## src/rtl/mips_pkg.sv

```systemverilog
// Shared MIPS HI/LO unit definitions: funct encodings, sequencer states and
// the default operand width.
package mips_pkg;

    localparam int XLEN_DEFAULT = 32;

    localparam logic [5:0] FN_MULT  = 6'b011000;
    localparam logic [5:0] FN_MULTU = 6'b011001;
    localparam logic [5:0] FN_DIV   = 6'b011010;
    localparam logic [5:0] FN_DIVU  = 6'b011011;
    localparam logic [5:0] FN_MFHI  = 6'b010000;
    localparam logic [5:0] FN_MTHI  = 6'b010001;
    localparam logic [5:0] FN_MFLO  = 6'b010010;
    localparam logic [5:0] FN_MTLO  = 6'b010011;

    typedef enum logic [1:0] {
        ST_IDLE = 2'd0,
        ST_CALC = 2'd1,
        ST_FIX  = 2'd2
    } state_t;

    function automatic logic is_iter_op(input logic [5:0] f);
        return (f == FN_MULT) || (f == FN_MULTU) || (f == FN_DIV) || (f == FN_DIVU);
    endfunction

endpackage

```

## src/rtl/muldiv_datapath.sv

```systemverilog
// Iterative magnitude datapath: one shift-add multiply step or one restoring
// shift-subtract divide step per enabled cycle.
module muldiv_datapath
    import mips_pkg::*;
#(
    parameter int XLEN = XLEN_DEFAULT
) (
    input  logic            clk,
    input  logic            rst_n,
    input  logic            i_load,
    input  logic            i_step,
    input  logic            i_is_div,
    input  logic [XLEN-1:0] i_op_a,
    input  logic [XLEN-1:0] i_op_b,
    output logic [XLEN-1:0] o_upper,
    output logic [XLEN-1:0] o_lower
);

    // r_acc: partial product high half / partial remainder; r_q: multiplier / quotient
    logic [XLEN:0]   r_acc;
    logic [XLEN-1:0] r_q;
    logic [XLEN-1:0] r_m;

    logic [XLEN:0] w_add;
    logic [XLEN:0] w_shl;
    logic [XLEN:0] w_sub;

    always_comb begin
        w_add = r_acc + (r_q[0] ? {1'b0, r_m} : {(XLEN+1){1'b0}});
        w_shl = {r_acc[XLEN-1:0], r_q[XLEN-1]};
        w_sub = w_shl - {1'b0, r_m};
    end

    always_ff @(posedge clk) begin
        if (!rst_n) begin
            r_acc <= '0;
            r_q   <= '0;
            r_m   <= '0;
        end else if (i_load) begin
            r_acc <= '0;
            r_q   <= i_op_a;
            r_m   <= i_op_b;
        end else if (i_step) begin
            if (i_is_div) begin
                // Top bit of the difference set means the trial subtract went negative: restore
                if (!w_sub[XLEN]) begin
                    r_acc <= w_sub;
                    r_q   <= {r_q[XLEN-2:0], 1'b1};
                end else begin
                    r_acc <= w_shl;
                    r_q   <= {r_q[XLEN-2:0], 1'b0};
                end
            end else begin
                r_acc <= {1'b0, w_add[XLEN:1]};
                r_q   <= {w_add[0], r_q[XLEN-1:1]};
            end
        end
    end

    assign o_upper = r_acc[XLEN-1:0];
    assign o_lower = r_q;

endmodule

```

## src/rtl/muldiv_sequencer.sv

```systemverilog
// MIPS HI/LO unit: sequences iterative mult/div, applies sign correction and
// owns the architectural HI/LO registers plus decode stall.
module muldiv_sequencer
    import mips_pkg::*;
#(
    parameter int XLEN = XLEN_DEFAULT
) (
    input  logic            clk,
    input  logic            rst_n,
    input  logic            start,
    input  logic [5:0]      funct,
    input  logic [XLEN-1:0] srcA,
    input  logic [XLEN-1:0] srcB,
    input  logic            flush,
    output logic            stall,
    output logic            busy,
    output logic            done,
    output logic            div0,
    output logic [XLEN-1:0] rd_data,
    output logic [XLEN-1:0] hi,
    output logic [XLEN-1:0] lo
);

    localparam int CW = (XLEN > 1) ? $clog2(XLEN) : 1;

    state_t          r_state;
    logic [CW-1:0]   r_cnt;
    logic [XLEN-1:0] r_hi;
    logic [XLEN-1:0] r_lo;
    logic [XLEN-1:0] r_dividend;
    logic            r_is_div;
    logic            r_neg_q;
    logic            r_neg_r;
    logic            r_div_zero;
    logic            r_busy;
    logic            r_done;

    logic            w_signed;
    logic            w_iter;
    logic            w_neg_a;
    logic            w_neg_b;
    logic            w_load;
    logic            w_step;
    logic [XLEN-1:0] w_abs_a;
    logic [XLEN-1:0] w_abs_b;
    logic [XLEN-1:0] w_upper;
    logic [XLEN-1:0] w_lower;
    logic [2*XLEN-1:0] w_prod;
    logic [XLEN-1:0] w_res_hi;
    logic [XLEN-1:0] w_res_lo;

    always_comb begin
        w_signed = ~funct[0];
        w_iter   = is_iter_op(funct);
        w_neg_a  = w_signed & srcA[XLEN-1];
        w_neg_b  = w_signed & srcB[XLEN-1];
        w_abs_a  = w_neg_a ? -srcA : srcA;
        w_abs_b  = w_neg_b ? -srcB : srcB;
        w_load   = (r_state == ST_IDLE) && start && !flush && w_iter;
        w_step   = (r_state == ST_CALC) && !flush;
    end

    muldiv_datapath #(
        .XLEN(XLEN)
    ) u_datapath (
        .clk      (clk),
        .rst_n    (rst_n),
        .i_load   (w_load),
        .i_step   (w_step),
        .i_is_div (r_is_div),
        .i_op_a   (w_abs_a),
        .i_op_b   (w_abs_b),
        .o_upper  (w_upper),
        .o_lower  (w_lower)
    );

    // Signed results are rebuilt from the magnitude result in the FIX cycle
    always_comb begin
        w_prod   = {w_upper, w_lower};
        w_res_hi = '0;
        w_res_lo = '0;
        if (r_is_div) begin
            if (r_div_zero) begin
                w_res_hi = r_dividend;
                w_res_lo = '1;
            end else begin
                w_res_hi = r_neg_r ? -w_upper : w_upper;
                w_res_lo = r_neg_q ? -w_lower : w_lower;
            end
        end else begin
            if (r_neg_q) begin
                w_prod = -w_prod;
            end
            w_res_hi = w_prod[2*XLEN-1:XLEN];
            w_res_lo = w_prod[XLEN-1:0];
        end
    end

    always_ff @(posedge clk) begin
        if (!rst_n) begin
            r_state    <= ST_IDLE;
            r_cnt      <= '0;
            r_hi       <= '0;
            r_lo       <= '0;
            r_dividend <= '0;
            r_is_div   <= 1'b0;
            r_neg_q    <= 1'b0;
            r_neg_r    <= 1'b0;
            r_div_zero <= 1'b0;
            r_busy     <= 1'b0;
            r_done     <= 1'b0;
        end else begin
            r_done <= 1'b0;
            case (r_state)
                ST_IDLE: begin
                    if (start && !flush) begin
                        if (w_iter) begin
                            r_state    <= ST_CALC;
                            r_cnt      <= CW'(XLEN - 1);
                            r_busy     <= 1'b1;
                            r_is_div   <= funct[1];
                            r_neg_q    <= w_neg_a ^ w_neg_b;
                            r_neg_r    <= w_neg_a;
                            r_div_zero <= funct[1] && (srcB == '0);
                            r_dividend <= srcA;
                        end else if (funct == FN_MTHI) begin
                            r_hi <= srcA;
                        end else if (funct == FN_MTLO) begin
                            r_lo <= srcA;
                        end
                    end
                end
                ST_CALC: begin
                    if (flush) begin
                        r_state <= ST_IDLE;
                        r_cnt   <= '0;
                        r_busy  <= 1'b0;
                    end else if (r_cnt == '0) begin
                        r_state <= ST_FIX;
                        r_done  <= 1'b1;
                    end else begin
                        r_cnt <= r_cnt - 1'b1;
                    end
                end
                ST_FIX: begin
                    r_state <= ST_IDLE;
                    r_busy  <= 1'b0;
                    if (!flush) begin
                        r_hi <= w_res_hi;
                        r_lo <= w_res_lo;
                    end
                end
                default: begin
                    r_state <= ST_IDLE;
                    r_busy  <= 1'b0;
                end
            endcase
        end
    end

    // A flush arriving in the FIX cycle suppresses the completion pulse
    assign done    = r_done & ~flush;
    assign div0    = r_done & r_div_zero & ~flush;
    assign busy    = r_busy;
    assign stall   = start & r_busy;
    assign rd_data = (funct == FN_MFHI) ? r_hi : r_lo;
    assign hi      = r_hi;
    assign lo      = r_lo;

endmodule

```

## config.mk

```make
export PLATFORM = ihp-sg13g2
export DESIGN_NAME = muldiv_sequencer
export DESIGN_NICKNAME = d
export VERILOG_FILES = /design/src/rtl/mips_pkg.sv /design/src/rtl/muldiv_datapath.sv /design/src/rtl/muldiv_sequencer.sv
export SDC_FILE = /design/constraint.sdc
export NUM_CORES = 1
export LEC_CHECK = 0
export ABC_AREA = 1
export BUFFER_PORTS_ARGS = -buffer_cell sg13g2_buf_2
export CAP_MARGIN = 20
export CELL_PAD_IN_SITES_DETAIL_PLACEMENT = 1
export CELL_PAD_IN_SITES_GLOBAL_PLACEMENT = 1
export CORE_ASPECT_RATIO = 0.6
export CORE_UTILIZATION = 50
export DETAILED_ROUTE_END_ITERATION = 10
export GPL_ROUTABILITY_DRIVEN = 0
export PLACE_DENSITY_LB_ADDON = 0.1
export SYNTH_ARGS = -nofsm -noshare
export SYNTH_HDL_FRONTEND = slang
export SYNTH_SLANG_ARGS = --single-unit
export TNS_END_PERCENT = 50
```

## constraint.sdc

```tcl
create_clock -name clk -period 10.15 [get_ports clk]
set_input_delay 2.03 -clock clk [delete_from_list [all_inputs] [get_ports clk]]
set_output_delay 2.03 -clock clk [all_outputs]
set_load 0.02 [all_outputs]
```

Word-level counts from Yosys, hierarchy flattened:

Index checks and enable logic that the tools add are counted.

* shift operators: 0
* divide/modulo/power cells: 0
* add/sub/neg operators: 8
* multiply operators: 0
* order comparisons: 0
* muxes and demuxes: 43
* eq/ne operators: 19
* bitwise logic cells: 11
* reduce and logical (&&, ||, !) cells: 24

Operators by type and width (count)
* 32-bit two-way mux: 22
* 32-bit negation: 4
* 32-bit case mux with 2 select lines: 2
* 33-bit two-way mux: 2
* 64-bit two-way mux: 1
* 64-bit negation: 1
* 6-bit by 5-bit equality test with 1-bit output, second input constant: 7
* 33-bit adder: 1
* 33-bit by 32-bit subtractor with 33-bit output: 1
* 32-bit zero test: 1
* 5-bit two-way mux: 4
* 2-bit != test, second input constant: 5
* 5-bit case mux with 2 select lines: 1
* 3-bit AND reduction: 3
* 2-bit two-way mux: 4
* 1-bit bitwise AND: 6
* 1-bit logical AND: 6
* 2-bit by 1-bit != test with 1-bit output, second input constant: 3
* 6-bit AND reduction: 1
* 2-bit nonzero test: 3
* 5-bit zero test: 1
* 1-bit two-way mux: 5
* 5-bit AND reduction: 1
* 5-bit by 1-bit subtractor with 5-bit output, second input constant: 1
* other kinds (14): 19

* output and inout port bits: 100
* latch bits: 0
* word-level logic and storage cells: 119
* memories kept: 0
* memory bits (read-only): 0
* register bits after elaboration: 206
* bits of input ports: 74
* bits in writable memories: 0

Longest topological paths before layout:

Gate-level depths: netlist of the first run.

* word-level depth: 7
* depth in mapped cells: 37
* mapped depth without buffers: 35

Modules after synthesis:

Synthesis of the first run repeated with hierarchy kept, for this count alone.

* cells, all modules: 2678
* area total of the unflattened synthesis: 31752.5 um^2

By module, submodules not included
* muldiv_sequencer: area an instance 17135.2 um^2, instances 1, seq. area each 5339.8 um^2, cells an instance 1432
* muldiv_datapath: area an instance 14617.3 um^2, instances 1, seq. area each 4751.9 um^2, cells an instance 1246

Worst setup path before layout of the first run:

Ideal clock, no wire load.

* kind: input-to-output
* start point: input funct[0]
* end point: output rd_data[0]
* cell stages on the path: 6
* buffers on the path: 3
* path slack: 5.403 ns
* data arrival time: 2.717 ns
* cells stage by stage: buf_1 > nor3_1 > nand2_1 > buf_1 > buf_1 > mux2_1

* cells in the longest elaborated chain, start to end: 2

RTL lines
* from (decl): line muldiv_sequencer.sv:11 `input logic [5:0] funct,`
* 6-bit by 5-bit equality test with 1-bit output: line muldiv_sequencer.sv:166 `assign rd_data = (funct == FN_MFHI) ? r_hi : r_lo;`
* 32-bit two-way mux: line muldiv_sequencer.sv:166
* to (decl): line muldiv_sequencer.sv:19 `output logic [XLEN-1:0] rd_data,`

Every way passes these cells.

Final worst setup path of the first run:

* start point: input funct[1]
* end point: output rd_data[3]

Same word-level chain as after synthesis.

==> run_summary.xml, run 1 <==
<?xml version="1.0" encoding="UTF-8"?>
<metrics>
  <group name="clocking">
    <metric name="cts_hold_buffers" unit="">0</metric>
    <metric name="htreeDepth" unit="">2</metric>
    <metric name="ctsLongestPathBuffers" unit="">3</metric>
    <metric name="clk-insertion-delay-late" unit="ns">0.26</metric>
    <metric name="clk_pin_slew_worst_paths" unit="ns">0.03</metric>
    <metric name="post_cts.repair.setup_buffers" unit="">0</metric>
    <metric name="cts_tree" unit="">built</metric>
    <metric name="postCtsResizedCells" unit="">0</metric>
    <metric name="tritoncts.num_buffers" unit="">31</metric>
    <metric name="cts.root.buffer_cell" unit="">sg13g2_buf_16</metric>
    <metric name="clock_sinks" unit="">206</metric>
  </group>
  <group name="final_layout">
    <metric name="fin_nets" unit="">3163</metric>
    <metric name="drive_above_1_share" unit="">0.0848</metric>
    <metric name="area.growth.synth_to_final" unit="%">13.9</metric>
    <metric name="num_antenna_cells" unit="">0</metric>
    <metric name="final_util" unit="">0.585</metric>
  </group>
  <group name="route">
    <metric name="mean_routed_wirelength_per_cell" unit="um">29.5</metric>
    <metric name="detailedRoute.firstIterationViolations" unit="">1292</metric>
    <metric name="route.metal4.wl" unit="mm">3.48</metric>
    <metric name="first_drt_pass_iteration_count" unit="">5</metric>
    <metric name="route.detailed.drc" unit="">0</metric>
    <metric name="vias_per_cell" unit="">6.29</metric>
    <metric name="antenna_left" unit="">0</metric>
    <metric name="routed_wl" unit="mm">91.0</metric>
    <metric name="wl_metal3" unit="mm">43.1</metric>
    <metric name="post_route_metal2_wirelength" unit="mm">44.4</metric>
    <metric name="routed-via-count" unit="">19422</metric>
  </group>
  <group name="global_route">
    <metric name="grt_antenna_before_repair" unit="">0</metric>
    <metric name="grt_max_degree" unit="">9</metric>
    <metric name="groute.usage.overall" unit="">0.142</metric>
    <metric name="grt_pass1_wl" unit="mm">140</metric>
    <metric name="global_route.overflow_total" unit="">0</metric>
    <metric name="first_global_vias" unit="">20026</metric>
  </group>
  <group name="synthesis">
    <metric name="syn_area" unit="um^2">31400</metric>
    <metric name="synth_ff_type" unit="">sg13g2_dfrbpq_1</metric>
    <metric name="syn_inst" unit="">2693</metric>
    <metric name="synth-warning-count" unit="">1</metric>
    <metric name="ys_seq_area_frac" unit="">0.322</metric>
    <metric name="synthDistinctLibCells" unit="">35</metric>
    <metric name="ys_top_cells_by_area" unit="">sg13g2_dfrbpq_1 (32%), sg13g2_a21oi_1 (12%), sg13g2_o21ai_1 (9.6%), sg13g2_nand2_1 (7.0%), sg13g2_nor2_1 (6.8%)</metric>
    <metric name="synth_top_area_cell" unit="">sg13g2_dfrbpq_1</metric>
    <metric name="yosys_register_bits" unit="">206</metric>
    <metric name="syn_area_per_cell" unit="um^2">11.6</metric>
    <metric name="synth_top_cells_by_count" unit="">sg13g2_a21oi_1 (399), sg13g2_o21ai_1 (331), sg13g2_inv_1 (313), sg13g2_nand2_1 (301), sg13g2_nor2_1 (292)</metric>
    <metric name="synth.most_common_cell" unit="">sg13g2_a21oi_1</metric>
    <metric name="synth.top_cell.area_share" unit="">0.322</metric>
  </group>
  <group name="min_path">
    <metric name="holdPathEnd" unit="">r_dividend[4]$_SDFFE_PN0P_</metric>
    <metric name="hold_depth" unit="">2</metric>
    <metric name="hold_class" unit="">reg2reg</metric>
    <metric name="worstHoldStart" unit="">r_dividend[4]$_SDFFE_PN0P_</metric>
  </group>
  <group name="critical_path">
    <metric name="crit_buf_inv" unit="">5</metric>
    <metric name="cell_by_cell_trace_of_the_critical_path" unit="">buf_2 &gt; nor3_1 &gt; nand2_1 &gt; buf_1 &gt; buf_1 &gt; buf_1 &gt; mux2_1 &gt; buf_2</metric>
    <metric name="crit-reg2reg-capture" unit="">u_datapath.r_acc[4]$_SDFFE_PP0P_</metric>
    <metric name="critical_path.reg2reg.startpoint" unit="">u_datapath.o_lower[31]$_SDFFE_PN0P_</metric>
    <metric name="crit_path_leading_delay_family" unit="">buffers and inverters</metric>
    <metric name="critical_path.most_common_cell" unit="">sg13g2_buf_1</metric>
    <metric name="rrSetupSlack" unit="ns">5.81</metric>
    <metric name="worst-setup-path-type" unit="">in2out</metric>
    <metric name="cp_data_arrival_time" unit="ns">3.34</metric>
    <metric name="critPathMaxStageDelay" unit="ns">0.21</metric>
    <metric name="worst_setup_path_end_kind" unit="">output port</metric>
    <metric name="reg2regPathDepth" unit="">37</metric>
    <metric name="crit_path_top_delay_cell" unit="">sg13g2_buf_1</metric>
    <metric name="path_max_fanout" unit="">8</metric>
    <metric name="critical_path_required" unit="ns">8.12</metric>
    <metric name="timing.critical_path.from_type" unit="">input pin</metric>
  </group>
  <group name="floorplanning">
    <metric name="std_cell_rows" unit="">50</metric>
    <metric name="nWellTaps" unit="">0</metric>
    <metric name="die_width" unit="um">358</metric>
    <metric name="core_area" unit="um^2">61100</metric>
    <metric name="die_area" unit="um^2">82100</metric>
    <metric name="die_height" unit="um">229</metric>
    <metric name="ios" unit="">174</metric>
    <metric name="start_util" unit="">0.514</metric>
  </group>
  <group name="timing">
    <metric name="count_of_endpoints_failing_setup_in_the_final_report" unit="">0</metric>
    <metric name="grt_setup_unrepaired" unit="">no</metric>
    <metric name="setup_tns" unit="ns">0</metric>
    <metric name="min_period" unit="ns">5.37</metric>
    <metric name="drv_fanout" unit="">0</metric>
    <metric name="period_share" unit="">0.529</metric>
    <metric name="final_number_of_hold_violating_endpoints" unit="">0</metric>
    <metric name="maxSlewViolCount" unit="">0</metric>
    <metric name="clock_skew" unit="ns">0.00822</metric>
    <metric name="max-slew-margin-rel" unit="">0.679</metric>
    <metric name="clock.fmax" unit="GHz">0.186</metric>
    <metric name="holdWs" unit="ns">0.293</metric>
    <metric name="timing_worst_slew_pin_value" unit="ns">0.804</metric>
  </group>
  <group name="place">
    <metric name="post-dp-hpwl" unit="mm">74.5</metric>
    <metric name="port_buffers" unit="">173</metric>
  </group>
  <group name="power_and_ir_drop">
    <metric name="share_seq_of_total_power" unit="">0.383</metric>
    <metric name="netSwitchingPower" unit="uW">1300</metric>
    <metric name="vdd_ir_drop_max" unit="V">0.00308</metric>
    <metric name="part_of_the_power_in_the_clock_network" unit="">0.218</metric>
    <metric name="power_internal" unit="uW">2090</metric>
    <metric name="power.share.combinational" unit="">0.398</metric>
    <metric name="cellLeakagePower" unit="uW">1.38</metric>
    <metric name="power_per_cell_area" unit="nW/um^2">95.0</metric>
    <metric name="power.switching_fraction" unit="">0.383</metric>
  </group>
  <group name="outcome">
    <metric name="outcome" unit="">finished, final reports clean</metric>
  </group>
  <group name="flow_run">
    <metric name="max_cap_viol_count" unit="">0</metric>
  </group>
</metrics>
## power groups by stage
| stage | sequential, uW | clock [uW] | combinational [uW] |
|---|---|---|---|
| after global placement | 1300 | 0 | 1250 |
| after global routing | 1310 | 771 | 1480 |
| final | 1300 | 741 | 1350 |
| after detailed placement | 1310 | 0 | 1310 |
| after CTS | 1300 | 742 | 1320 |
| after floorplan | 1290 | 0 | 941 |
## sequential cells by signal, indices dropped and copies added, names as in the netlist
name                flops
r_done                  1
hi                     32
r_div_zero              1
r_neg_q                 1
r_is_div                1
r_neg_r                 1
u_datapath.o_lower     32
u_datapath.r_m         32
u_datapath.r_acc       33
r_cnt                   5
busy                    1
r_dividend             32
lo                     32
r_state                 2
## cells in the final DEF (no fill, tap or decap)
cell type and instances:
sg13g2_buf_1 211, sg13g2_nor4_1 12, sg13g2_tiehi 206, sg13g2_nand3_1 178, sg13g2_nor2_2 19, sg13g2_a21oi_1 399, sg13g2_nor3_1 69, sg13g2_nor2b_1 29
sg13g2_nor3_2 9, sg13g2_or2_1 1, sg13g2_nand2b_2 1, sg13g2_nand4_1 9, sg13g2_inv_4 2, sg13g2_or3_1 1, sg13g2_xor2_1 15, sg13g2_o21ai_1 331
sg13g2_inv_2 6, sg13g2_xnor2_1 57, sg13g2_mux2_1 4, sg13g2_inv_1 313, sg13g2_and2_1 7, sg13g2_dfrbpq_1 206, sg13g2_nand2_1 301, sg13g2_a221oi_1 67
sg13g2_buf_2 173, sg13g2_a22oi_1 21, sg13g2_nand2b_1 38, sg13g2_a21oi_2 2, sg13g2_nand3b_1 29, sg13g2_buf_16 33, sg13g2_and3_1 2, sg13g2_a21o_1 30
sg13g2_nor2_1 292, sg13g2_nand2_2 17
## how the worst max path moves through the flow
stage	from	endpoint	slack (ns)	depth (start not counted)
4_1_cts	funct[1]	rd_data[3]	4.76	8
3_5_place_dp	funct[1]	rd_data[3]	4.76	8
6_report	funct[1]	rd_data[3]	4.78	8
2_1_floorplan	funct[0]	rd_data[0]	5.40	6
3_3_place_gp	funct[4]	rd_data[3]	4.84	9
5_1_grt	funct[4]	rd_data[4]	4.63	9
## tightest hold or removal path: stages (launching register included)
cell and delay, ns:
sg13g2_dfrbpq_1 0.17, sg13g2_nand2_1 0.04, sg13g2_o21ai_1 0.04
## routing by layer
layer,track usage,vias up,share of wire
Metal5,0,-,0.0012
Metal1,-,9762,-
Metal4,0.00675,20,0.038
Metal2,0.322,9103,0.49
Metal3,0.244,537,0.47
## metrics by stage
step / setup WS (ns) / std cells / total power [uW] / area, um^2
after detailed placement: 4.76 / 3056 / 2620 / 34200
after floorplan: 5.40 / 2898 / 2240 / 32900
after global routing: 4.63 / 3090 / 3560 / 35700
after global placement: 4.84 / 3056 / 2550 / 34200
final: 4.78 / 3090 / 3390 / 35700
after CTS: 4.76 / 3090 / 3360 / 35700
## layout make-up
type / instances / area, um^2
Inverter: 320 / 1760
Clock inverter: 1 / 7.26
Tie cell: 206 / 1500
Fill cell: 4727 / 25300
Clock buffer: 33 / 1500
Sequential cell: 206 / 10100
Timing Repair Buffer: 384 / 3100
Multi-Input combinational cell: 1940 / 17800
## cells by family (layout without fill, tap and decap cells)
| logic type | Yosys count | count (layout) | share of synthesized area |
|---|---|---|---|
| other cells | 1 | 206 | 0.000231 |
| buf+inv | 546 | 738 | 0.112 |
| mux | 4 | 4 | 0.00231 |
| simple gates | 1014 | 1014 | 0.268 |
| xor+xnor | 72 | 72 | 0.0333 |
| flops | 206 | 206 | 0.322 |
| compound gates | 850 | 850 | 0.262 |
No activity file was read; power rests on OpenSTA's default activity.
==> inputs of run 2 (changes only) <==
CORE_UTILIZATION = 46   (was 50)
clock period = 5.1 ns   (was 10.15 ns; I/O delays follow)
==> run 2 against run 1 <==
  * Combinational power rose by 100%
  * Wire length rose by 0.42%
  * Clock power increased by 100%
  * Cell count up 0.16%
  * Highest routed layer is now Metal4
  * Largest cell class unchanged
  * Total power up 99%
  * Sequential share of layout area barely moved
==> run_summary.xml, run 2 (synthesis gave the netlist of run 1 again) <==
<?xml version="1.0" encoding="UTF-8"?>
<metrics>
  <group name="timing">
    <metric name="drv_fanout" unit="">0</metric>
    <metric name="period_share" unit="">0.821</metric>
    <metric name="maxSlewViolCount" unit="">0</metric>
    <metric name="final_number_of_hold_violating_endpoints" unit="">0</metric>
    <metric name="count_of_endpoints_failing_setup_in_the_final_report" unit="">0</metric>
    <metric name="max-slew-margin-rel" unit="">0.698</metric>
    <metric name="holdWs" unit="ns">0.297</metric>
    <metric name="timing_worst_slew_pin_value" unit="ns">0.758</metric>
    <metric name="clock_skew" unit="ns">0.0101</metric>
    <metric name="grt_setup_unrepaired" unit="">no</metric>
    <metric name="clock.fmax" unit="GHz">0.239</metric>
    <metric name="setup_tns" unit="ns">0</metric>
    <metric name="min_period" unit="ns">4.19</metric>
  </group>
  <group name="global_route">
    <metric name="global_route.overflow_total" unit="">0</metric>
    <metric name="first_global_vias" unit="">19843</metric>
    <metric name="groute.usage.overall" unit="">0.133</metric>
    <metric name="grt_antenna_before_repair" unit="">0</metric>
    <metric name="grt_max_degree" unit="">9</metric>
    <metric name="grt_pass1_wl" unit="mm">141</metric>
  </group>
  <group name="final_layout">
    <metric name="largest_register_ff_count" unit="">33</metric>
    <metric name="final-instance-count-excl-fill" unit="">3095</metric>
    <metric name="most-common-layout-cells" unit="">sg13g2_a21oi_1 (399), sg13g2_o21ai_1 (331), sg13g2_inv_1 (313), sg13g2_nand2_1 (301), sg13g2_nor2_1 (292)</metric>
    <metric name="num_antenna_cells" unit="">0</metric>
    <metric name="postLayoutCellArea" unit="um^2">35800</metric>
    <metric name="layout_commonest_cell" unit="">sg13g2_a21oi_1</metric>
    <metric name="reg_with_most_ffs" unit="">u_datapath.r_acc</metric>
    <metric name="area.growth.synth_to_final" unit="%">14.0</metric>
    <metric name="drive_above_1_share" unit="">0.0847</metric>
    <metric name="fin_nets" unit="">3168</metric>
  </group>
  <group name="floorplanning">
    <metric name="die_height" unit="um">237</metric>
    <metric name="ios" unit="">174</metric>
    <metric name="std_cell_rows" unit="">53</metric>
    <metric name="core_area" unit="um^2">67400</metric>
    <metric name="nWellTaps" unit="">0</metric>
    <metric name="die_area" unit="um^2">88300</metric>
    <metric name="start_util" unit="">0.465</metric>
    <metric name="die_width" unit="um">372</metric>
  </group>
  <group name="route">
    <metric name="antenna_left" unit="">0</metric>
    <metric name="route.metal4.wl" unit="mm">2.09</metric>
    <metric name="first_drt_pass_iteration_count" unit="">5</metric>
    <metric name="routed_wl" unit="mm">91.4</metric>
    <metric name="mean_routed_wirelength_per_cell" unit="um">29.5</metric>
    <metric name="detailedRoute.firstIterationViolations" unit="">1231</metric>
    <metric name="wl_metal3" unit="mm">43.4</metric>
    <metric name="routed-via-count" unit="">19245</metric>
    <metric name="route.detailed.drc" unit="">0</metric>
    <metric name="post_route_metal2_wirelength" unit="mm">46.0</metric>
    <metric name="vias_per_cell" unit="">6.22</metric>
  </group>
  <group name="clocking">
    <metric name="post_cts.repair.setup_buffers" unit="">0</metric>
    <metric name="cts.root.buffer_cell" unit="">sg13g2_buf_16</metric>
    <metric name="clk_pin_slew_worst_paths" unit="ns">0.03</metric>
    <metric name="clk-insertion-delay-late" unit="ns">0.26</metric>
    <metric name="cts_tree" unit="">built</metric>
    <metric name="postCtsResizedCells" unit="">0</metric>
    <metric name="clock_sinks" unit="">206</metric>
    <metric name="tritoncts.num_buffers" unit="">31</metric>
    <metric name="ctsLongestPathBuffers" unit="">3</metric>
    <metric name="cts_hold_buffers" unit="">0</metric>
    <metric name="htreeDepth" unit="">2</metric>
  </group>
  <group name="power_and_ir_drop">
    <metric name="share_seq_of_total_power" unit="">0.382</metric>
    <metric name="cellLeakagePower" unit="uW">1.78</metric>
    <metric name="power.share.combinational" unit="">0.399</metric>
    <metric name="netSwitchingPower" unit="uW">2590</metric>
    <metric name="vdd_ir_drop_max" unit="V">0.00417</metric>
    <metric name="part_of_the_power_in_the_clock_network" unit="">0.219</metric>
    <metric name="totalPowerFinal" unit="uW">6770</metric>
    <metric name="power_internal" unit="uW">4170</metric>
    <metric name="power.switching_fraction" unit="">0.383</metric>
    <metric name="power_per_cell_area" unit="nW/um^2">189</metric>
  </group>
  <group name="critical_path">
    <metric name="critical_path_required" unit="ns">5.22</metric>
    <metric name="path_max_fanout" unit="">5</metric>
    <metric name="cp_data_arrival_time" unit="ns">4.30</metric>
    <metric name="worst_setup_path_end_kind" unit="">register</metric>
    <metric name="timing.critical_path.from_type" unit="">input pin</metric>
    <metric name="worst-setup-path-type" unit="">in2reg</metric>
  </group>
  <group name="min_path">
    <metric name="hold_class" unit="">reg2reg</metric>
  </group>
  <group name="place">
    <metric name="placed_cells" unit="">3061</metric>
    <metric name="port_buffers" unit="">173</metric>
    <metric name="placement.cell_area" unit="um^2">34300</metric>
    <metric name="post-dp-hpwl" unit="mm">75.6</metric>
  </group>
  <group name="flow_run">
    <metric name="max_cap_viol_count" unit="">0</metric>
  </group>
  <group name="outcome">
    <metric name="outcome" unit="">finished, final reports clean</metric>
  </group>
</metrics>
-- run 2: worst max-delay path, cell delays in order --
cell and delay (ns):
sg13g2_buf_2 0.10, sg13g2_nor2_1 0.15, sg13g2_nand3_1 0.17, sg13g2_nor2_1 0.13, sg13g2_inv_1 0.07, sg13g2_nor2_1 0.13, sg13g2_inv_1 0.06, sg13g2_nor2_1 0.09
sg13g2_nand3_1 0.19, sg13g2_nor3_2 0.13, sg13g2_nand3_1 0.12, sg13g2_nor2_1 0.08, sg13g2_inv_1 0.06, sg13g2_nor2_1 0.09, sg13g2_inv_1 0.09, sg13g2_nor3_2 0.13
sg13g2_nand2_1 0.14, sg13g2_nor3_2 0.15, sg13g2_nand3_1 0.16, sg13g2_nor3_1 0.24, sg13g2_nand2_1 0.12, sg13g2_nor3_1 0.14, sg13g2_nor2_1 0.08, sg13g2_a21oi_1 0.10
sg13g2_inv_1 0.05, sg13g2_a221oi_1 0.19, sg13g2_a221oi_1 0.14
-- run 2: final timing paths --
| check | startpoint | endpoint | slack (ns) | cells after the start |
|---|---|---|---|---|
| max reg2reg | u_datapath.o_lower[1]$_SDFFE_PN0P_ | hi[29]$_SDFFE_PN0P_ | 0.99 | 34 |
| max | srcA[0] | u_datapath.o_lower[29]$_SDFFE_PN0P_ | 0.91 | 27 |
| min reg2reg | r_dividend[6]$_SDFFE_PN0P_ | r_dividend[6]$_SDFFE_PN0P_ | 0.30 | 2 |
| min | r_dividend[6]$_SDFFE_PN0P_ | r_dividend[6]$_SDFFE_PN0P_ | 0.30 | 2 |
-- run 2: per-stage QoR --
step,util,setup slack [ns]
global route,0.530,0.641
global placement,0.508,1.07
floorplan,-,1.52
detailed placement,0.508,0.800
CTS,0.530,1.07
finish,0.530,0.915
-- run 2: per-layer routing --
layer,GRT usage,part of all wire,up-vias
Metal1,-,-,9781
Metal2,0.310,0.50,9090
Metal3,0.229,0.47,374
Metal4,0.000927,0.023,0
Metal5,0,0,-
-- run 2: final cells by class --
| type | count | area [um^2] |
|---|---|---|
| clock buffers | 33 | 1500 |
| clock inverters | 1 | 7.26 |
| fillers | 5209 | 31700 |
| inverters | 320 | 1760 |
| multi-input cells | 1940 | 17800 |
| flip-flops and latches | 206 | 10100 |
| tie cells | 206 | 1500 |
| repair buffers | 389 | 3140 |
-- run 2: power by group through the flow --
stage / clock [uW] / combinational, uW / sequential [uW]
6_report: 1480 / 2700 / 2580
5_1_grt: 1550 / 2990 / 2600
4_1_cts: 1490 / 2660 / 2580
3_5_place_dp: 0 / 2640 / 2600
3_3_place_gp: 0 / 2510 / 2600
2_1_floorplan: 0 / 1870 / 2580
==> inputs of run 3 (changes only) <==
CORE_UTILIZATION = 42   (was 46)
clock period = 3.43 ns   (was 5.1 ns; I/O delays follow)
==> run 3 against run 2 <==
  * The flow now finishes with violations (setup timing)
  * Combinational power up 120%
  * Critical path depth up 16
  * First-iteration DRC count down 1.4%
  * Via count up 7.7%
  * Non-clock buffer count up 242
  * Clock power up 50%
  * Die area up 8.4%
  * Clock-buffer cell count unchanged
  * Cell count up 7.8%
  * Worst hold slack better by 0.0015 ns
  * Largest cell class unchanged
==> run_summary.xml, run 3 (synthesis gave the netlist of run 1 again) <==
<?xml version="1.0" encoding="UTF-8"?>
<metrics>
  <group name="route">
    <metric name="routed_wl" unit="mm">101</metric>
    <metric name="route.top_layer_used" unit="">Metal5</metric>
    <metric name="mean_routed_wirelength_per_cell" unit="um">30.3</metric>
    <metric name="first_drt_pass_iteration_count" unit="">5</metric>
    <metric name="antenna_left" unit="">0</metric>
    <metric name="detailedRoute.firstIterationViolations" unit="">1214</metric>
    <metric name="wl_metal3" unit="mm">46.9</metric>
    <metric name="post_route_metal2_wirelength" unit="mm">49.9</metric>
    <metric name="route.metal4.wl" unit="mm">4.30</metric>
    <metric name="route.detailed.drc" unit="">0</metric>
    <metric name="vias_per_cell" unit="">6.21</metric>
    <metric name="routed-via-count" unit="">20724</metric>
  </group>
  <group name="floorplanning">
    <metric name="nWellTaps" unit="">0</metric>
    <metric name="die_area" unit="um^2">95700</metric>
    <metric name="ios" unit="">174</metric>
    <metric name="std_cell_rows" unit="">55</metric>
    <metric name="core_area" unit="um^2">73200</metric>
    <metric name="die_width" unit="um">388</metric>
    <metric name="die_height" unit="um">247</metric>
    <metric name="start_util" unit="">0.428</metric>
  </group>
  <group name="power_and_ir_drop">
    <metric name="power_per_cell_area" unit="nW/um^2">314</metric>
    <metric name="vdd_ir_drop_max" unit="V">0.00598</metric>
    <metric name="cellLeakagePower" unit="uW">1.98</metric>
  </group>
  <group name="clocking">
    <metric name="ctsLongestPathBuffers" unit="">3</metric>
    <metric name="cts.root.buffer_cell" unit="">sg13g2_buf_16</metric>
    <metric name="htreeDepth" unit="">2</metric>
    <metric name="clock_sinks" unit="">206</metric>
    <metric name="clk-insertion-delay-late" unit="ns">0.26</metric>
    <metric name="clk_pin_slew_worst_paths" unit="ns">0.03</metric>
    <metric name="cts_tree" unit="">built</metric>
    <metric name="cts_hold_buffers" unit="">0</metric>
    <metric name="tritoncts.num_buffers" unit="">31</metric>
  </group>
  <group name="timing">
    <metric name="min_period" unit="ns">3.95</metric>
    <metric name="drv_fanout" unit="">0</metric>
    <metric name="clock.fmax" unit="GHz">0.253</metric>
    <metric name="maxSlewViolCount" unit="">0</metric>
    <metric name="period_share" unit="">1.15</metric>
    <metric name="fin_ws" unit="ns">-0.519</metric>
    <metric name="timing_worst_slew_pin_value" unit="ns">0.742</metric>
    <metric name="holdWs" unit="ns">0.298</metric>
    <metric name="final_number_of_hold_violating_endpoints" unit="">0</metric>
    <metric name="count_of_endpoints_failing_setup_in_the_final_report" unit="">23</metric>
    <metric name="clock_skew" unit="ns">0.00664</metric>
    <metric name="grt_setup_unrepaired" unit="">yes</metric>
    <metric name="setup_tns" unit="ns">-2.32</metric>
    <metric name="max-slew-margin-rel" unit="">0.704</metric>
  </group>
  <group name="min_path">
    <metric name="hold_class" unit="">reg2reg</metric>
  </group>
  <group name="critical_path">
    <metric name="cp_data_arrival_time" unit="ns">4.07</metric>
    <metric name="crit_path_leading_delay_family" unit="">buffers and inverters</metric>
    <metric name="path_max_fanout" unit="">3</metric>
    <metric name="crit_path_top_delay_cell" unit="">sg13g2_dfrbpq_2</metric>
    <metric name="critPathMaxStageDelay" unit="ns">0.18</metric>
    <metric name="worst_setup_path_end_kind" unit="">register</metric>
    <metric name="critical_path.most_common_cell" unit="">sg13g2_buf_1</metric>
    <metric name="crit_buf_inv" unit="">36</metric>
    <metric name="timing.critical_path.from_type" unit="">register</metric>
    <metric name="worst-setup-path-type" unit="">reg2reg</metric>
    <metric name="critical_path_required" unit="ns">3.55</metric>
  </group>
  <group name="flow_run">
    <metric name="max_cap_viol_count" unit="">0</metric>
  </group>
  <group name="place">
    <metric name="port_buffers" unit="">173</metric>
    <metric name="placed_cells" unit="">3131</metric>
    <metric name="placement.cell_area" unit="um^2">34900</metric>
    <metric name="post-dp-hpwl" unit="mm">78.0</metric>
  </group>
  <group name="final_layout">
    <metric name="seqCellArea" unit="um^2">10100</metric>
    <metric name="most-common-layout-cells" unit="">sg13g2_buf_1 (420), sg13g2_a21oi_1 (371), sg13g2_o21ai_1 (331), sg13g2_inv_1 (311), sg13g2_nand2_1 (279)</metric>
    <metric name="fin_nets" unit="">3410</metric>
    <metric name="drive_above_1_share" unit="">0.113</metric>
    <metric name="layout_commonest_cell" unit="">sg13g2_buf_1</metric>
    <metric name="final_util" unit="">0.521</metric>
    <metric name="area_used_by_multi_input_combinational_logic" unit="um^2">18100</metric>
    <metric name="num_antenna_cells" unit="">0</metric>
    <metric name="area.growth.synth_to_final" unit="%">21.6</metric>
    <metric name="reg_with_most_ffs" unit="">u_datapath.r_acc</metric>
    <metric name="largest_register_ff_count" unit="">33</metric>
    <metric name="final-instance-count-excl-fill" unit="">3337</metric>
    <metric name="fillers" unit="">5654</metric>
    <metric name="postLayoutCellArea" unit="um^2">38100</metric>
  </group>
  <group name="outcome">
    <metric name="outcome" unit="">finished with violations</metric>
    <metric name="failed_checks" unit="">setup timing</metric>
  </group>
  <group name="global_route">
    <metric name="grt_antenna_before_repair" unit="">0</metric>
    <metric name="grt_max_degree" unit="">9</metric>
    <metric name="grt_pass1_wl" unit="mm">145</metric>
    <metric name="first_global_vias" unit="">20510</metric>
    <metric name="groute.usage.overall" unit="">0.126</metric>
    <metric name="global_route.overflow_total" unit="">0</metric>
  </group>
</metrics>
==> run 3: final cells by class <==
class	instances	area share
inverter	320	0.0468
clock inverter	1	0.000190
sequential	206	0.265
tie	206	0.0392
clock buffer	33	0.0392
timing repair buffer	631	0.136
multi-input combinational	1940	0.474
==> run 3: worst paths after layout <==
path | endpoint | slack (ns) | depth (start not counted) | startpoint
hold reg to reg | r_cnt[4]$_SDFFE_PN0P_ | 0.30 | 2 | r_cnt[4]$_SDFFE_PN0P_
setup reg to reg | lo[5]$_SDFFE_PN0P_ | -0.52 | 43 | u_datapath.o_lower[1]$_SDFFE_PN0P_
setup / recovery | lo[5]$_SDFFE_PN0P_ | -0.52 | 43 | u_datapath.o_lower[1]$_SDFFE_PN0P_
hold / removal | r_cnt[4]$_SDFFE_PN0P_ | 0.30 | 2 | r_cnt[4]$_SDFFE_PN0P_
==> run 3: stage by stage <==
| stage | worst slack, ns | power, uW |
|---|---|---|
| 6_report | -0.519 | 12000 |
| 5_1_grt | -0.746 | 12600 |
| 4_1_cts | 0.0196 | 10400 |
| 3_5_place_dp | -0.155 | 8200 |
| 3_3_place_gp | -0.0773 | 8040 |
| 2_1_floorplan | 0.181 | 6610 |
==> run 3: layer usage <==
layer	vias up	global-route usage
Metal1	10251	-
Metal2	9863	0.284
Metal3	606	0.222
Metal4	4	0.000827
Metal5	-	0
==> run 3: where the power goes <==
group	switching (uW)	internal, uW
Combinational	3590	2300
Clock	821	1400
Sequential	189	3660
Total	4600	7360
==> run 3: tightest hold or removal path, cell delays in order, from the launching register on <==
cell and delay, ns:
sg13g2_dfrbpq_1 0.17, sg13g2_nand3_1 0.04, sg13g2_nand2_1 0.04
==> run 3: repair_timing <==
action                     4_1_cts  5_1_grt
pin swaps                        1       43
resized for setup                1       97
setup endpoints to repair        6       74
setup buffers                    1      172
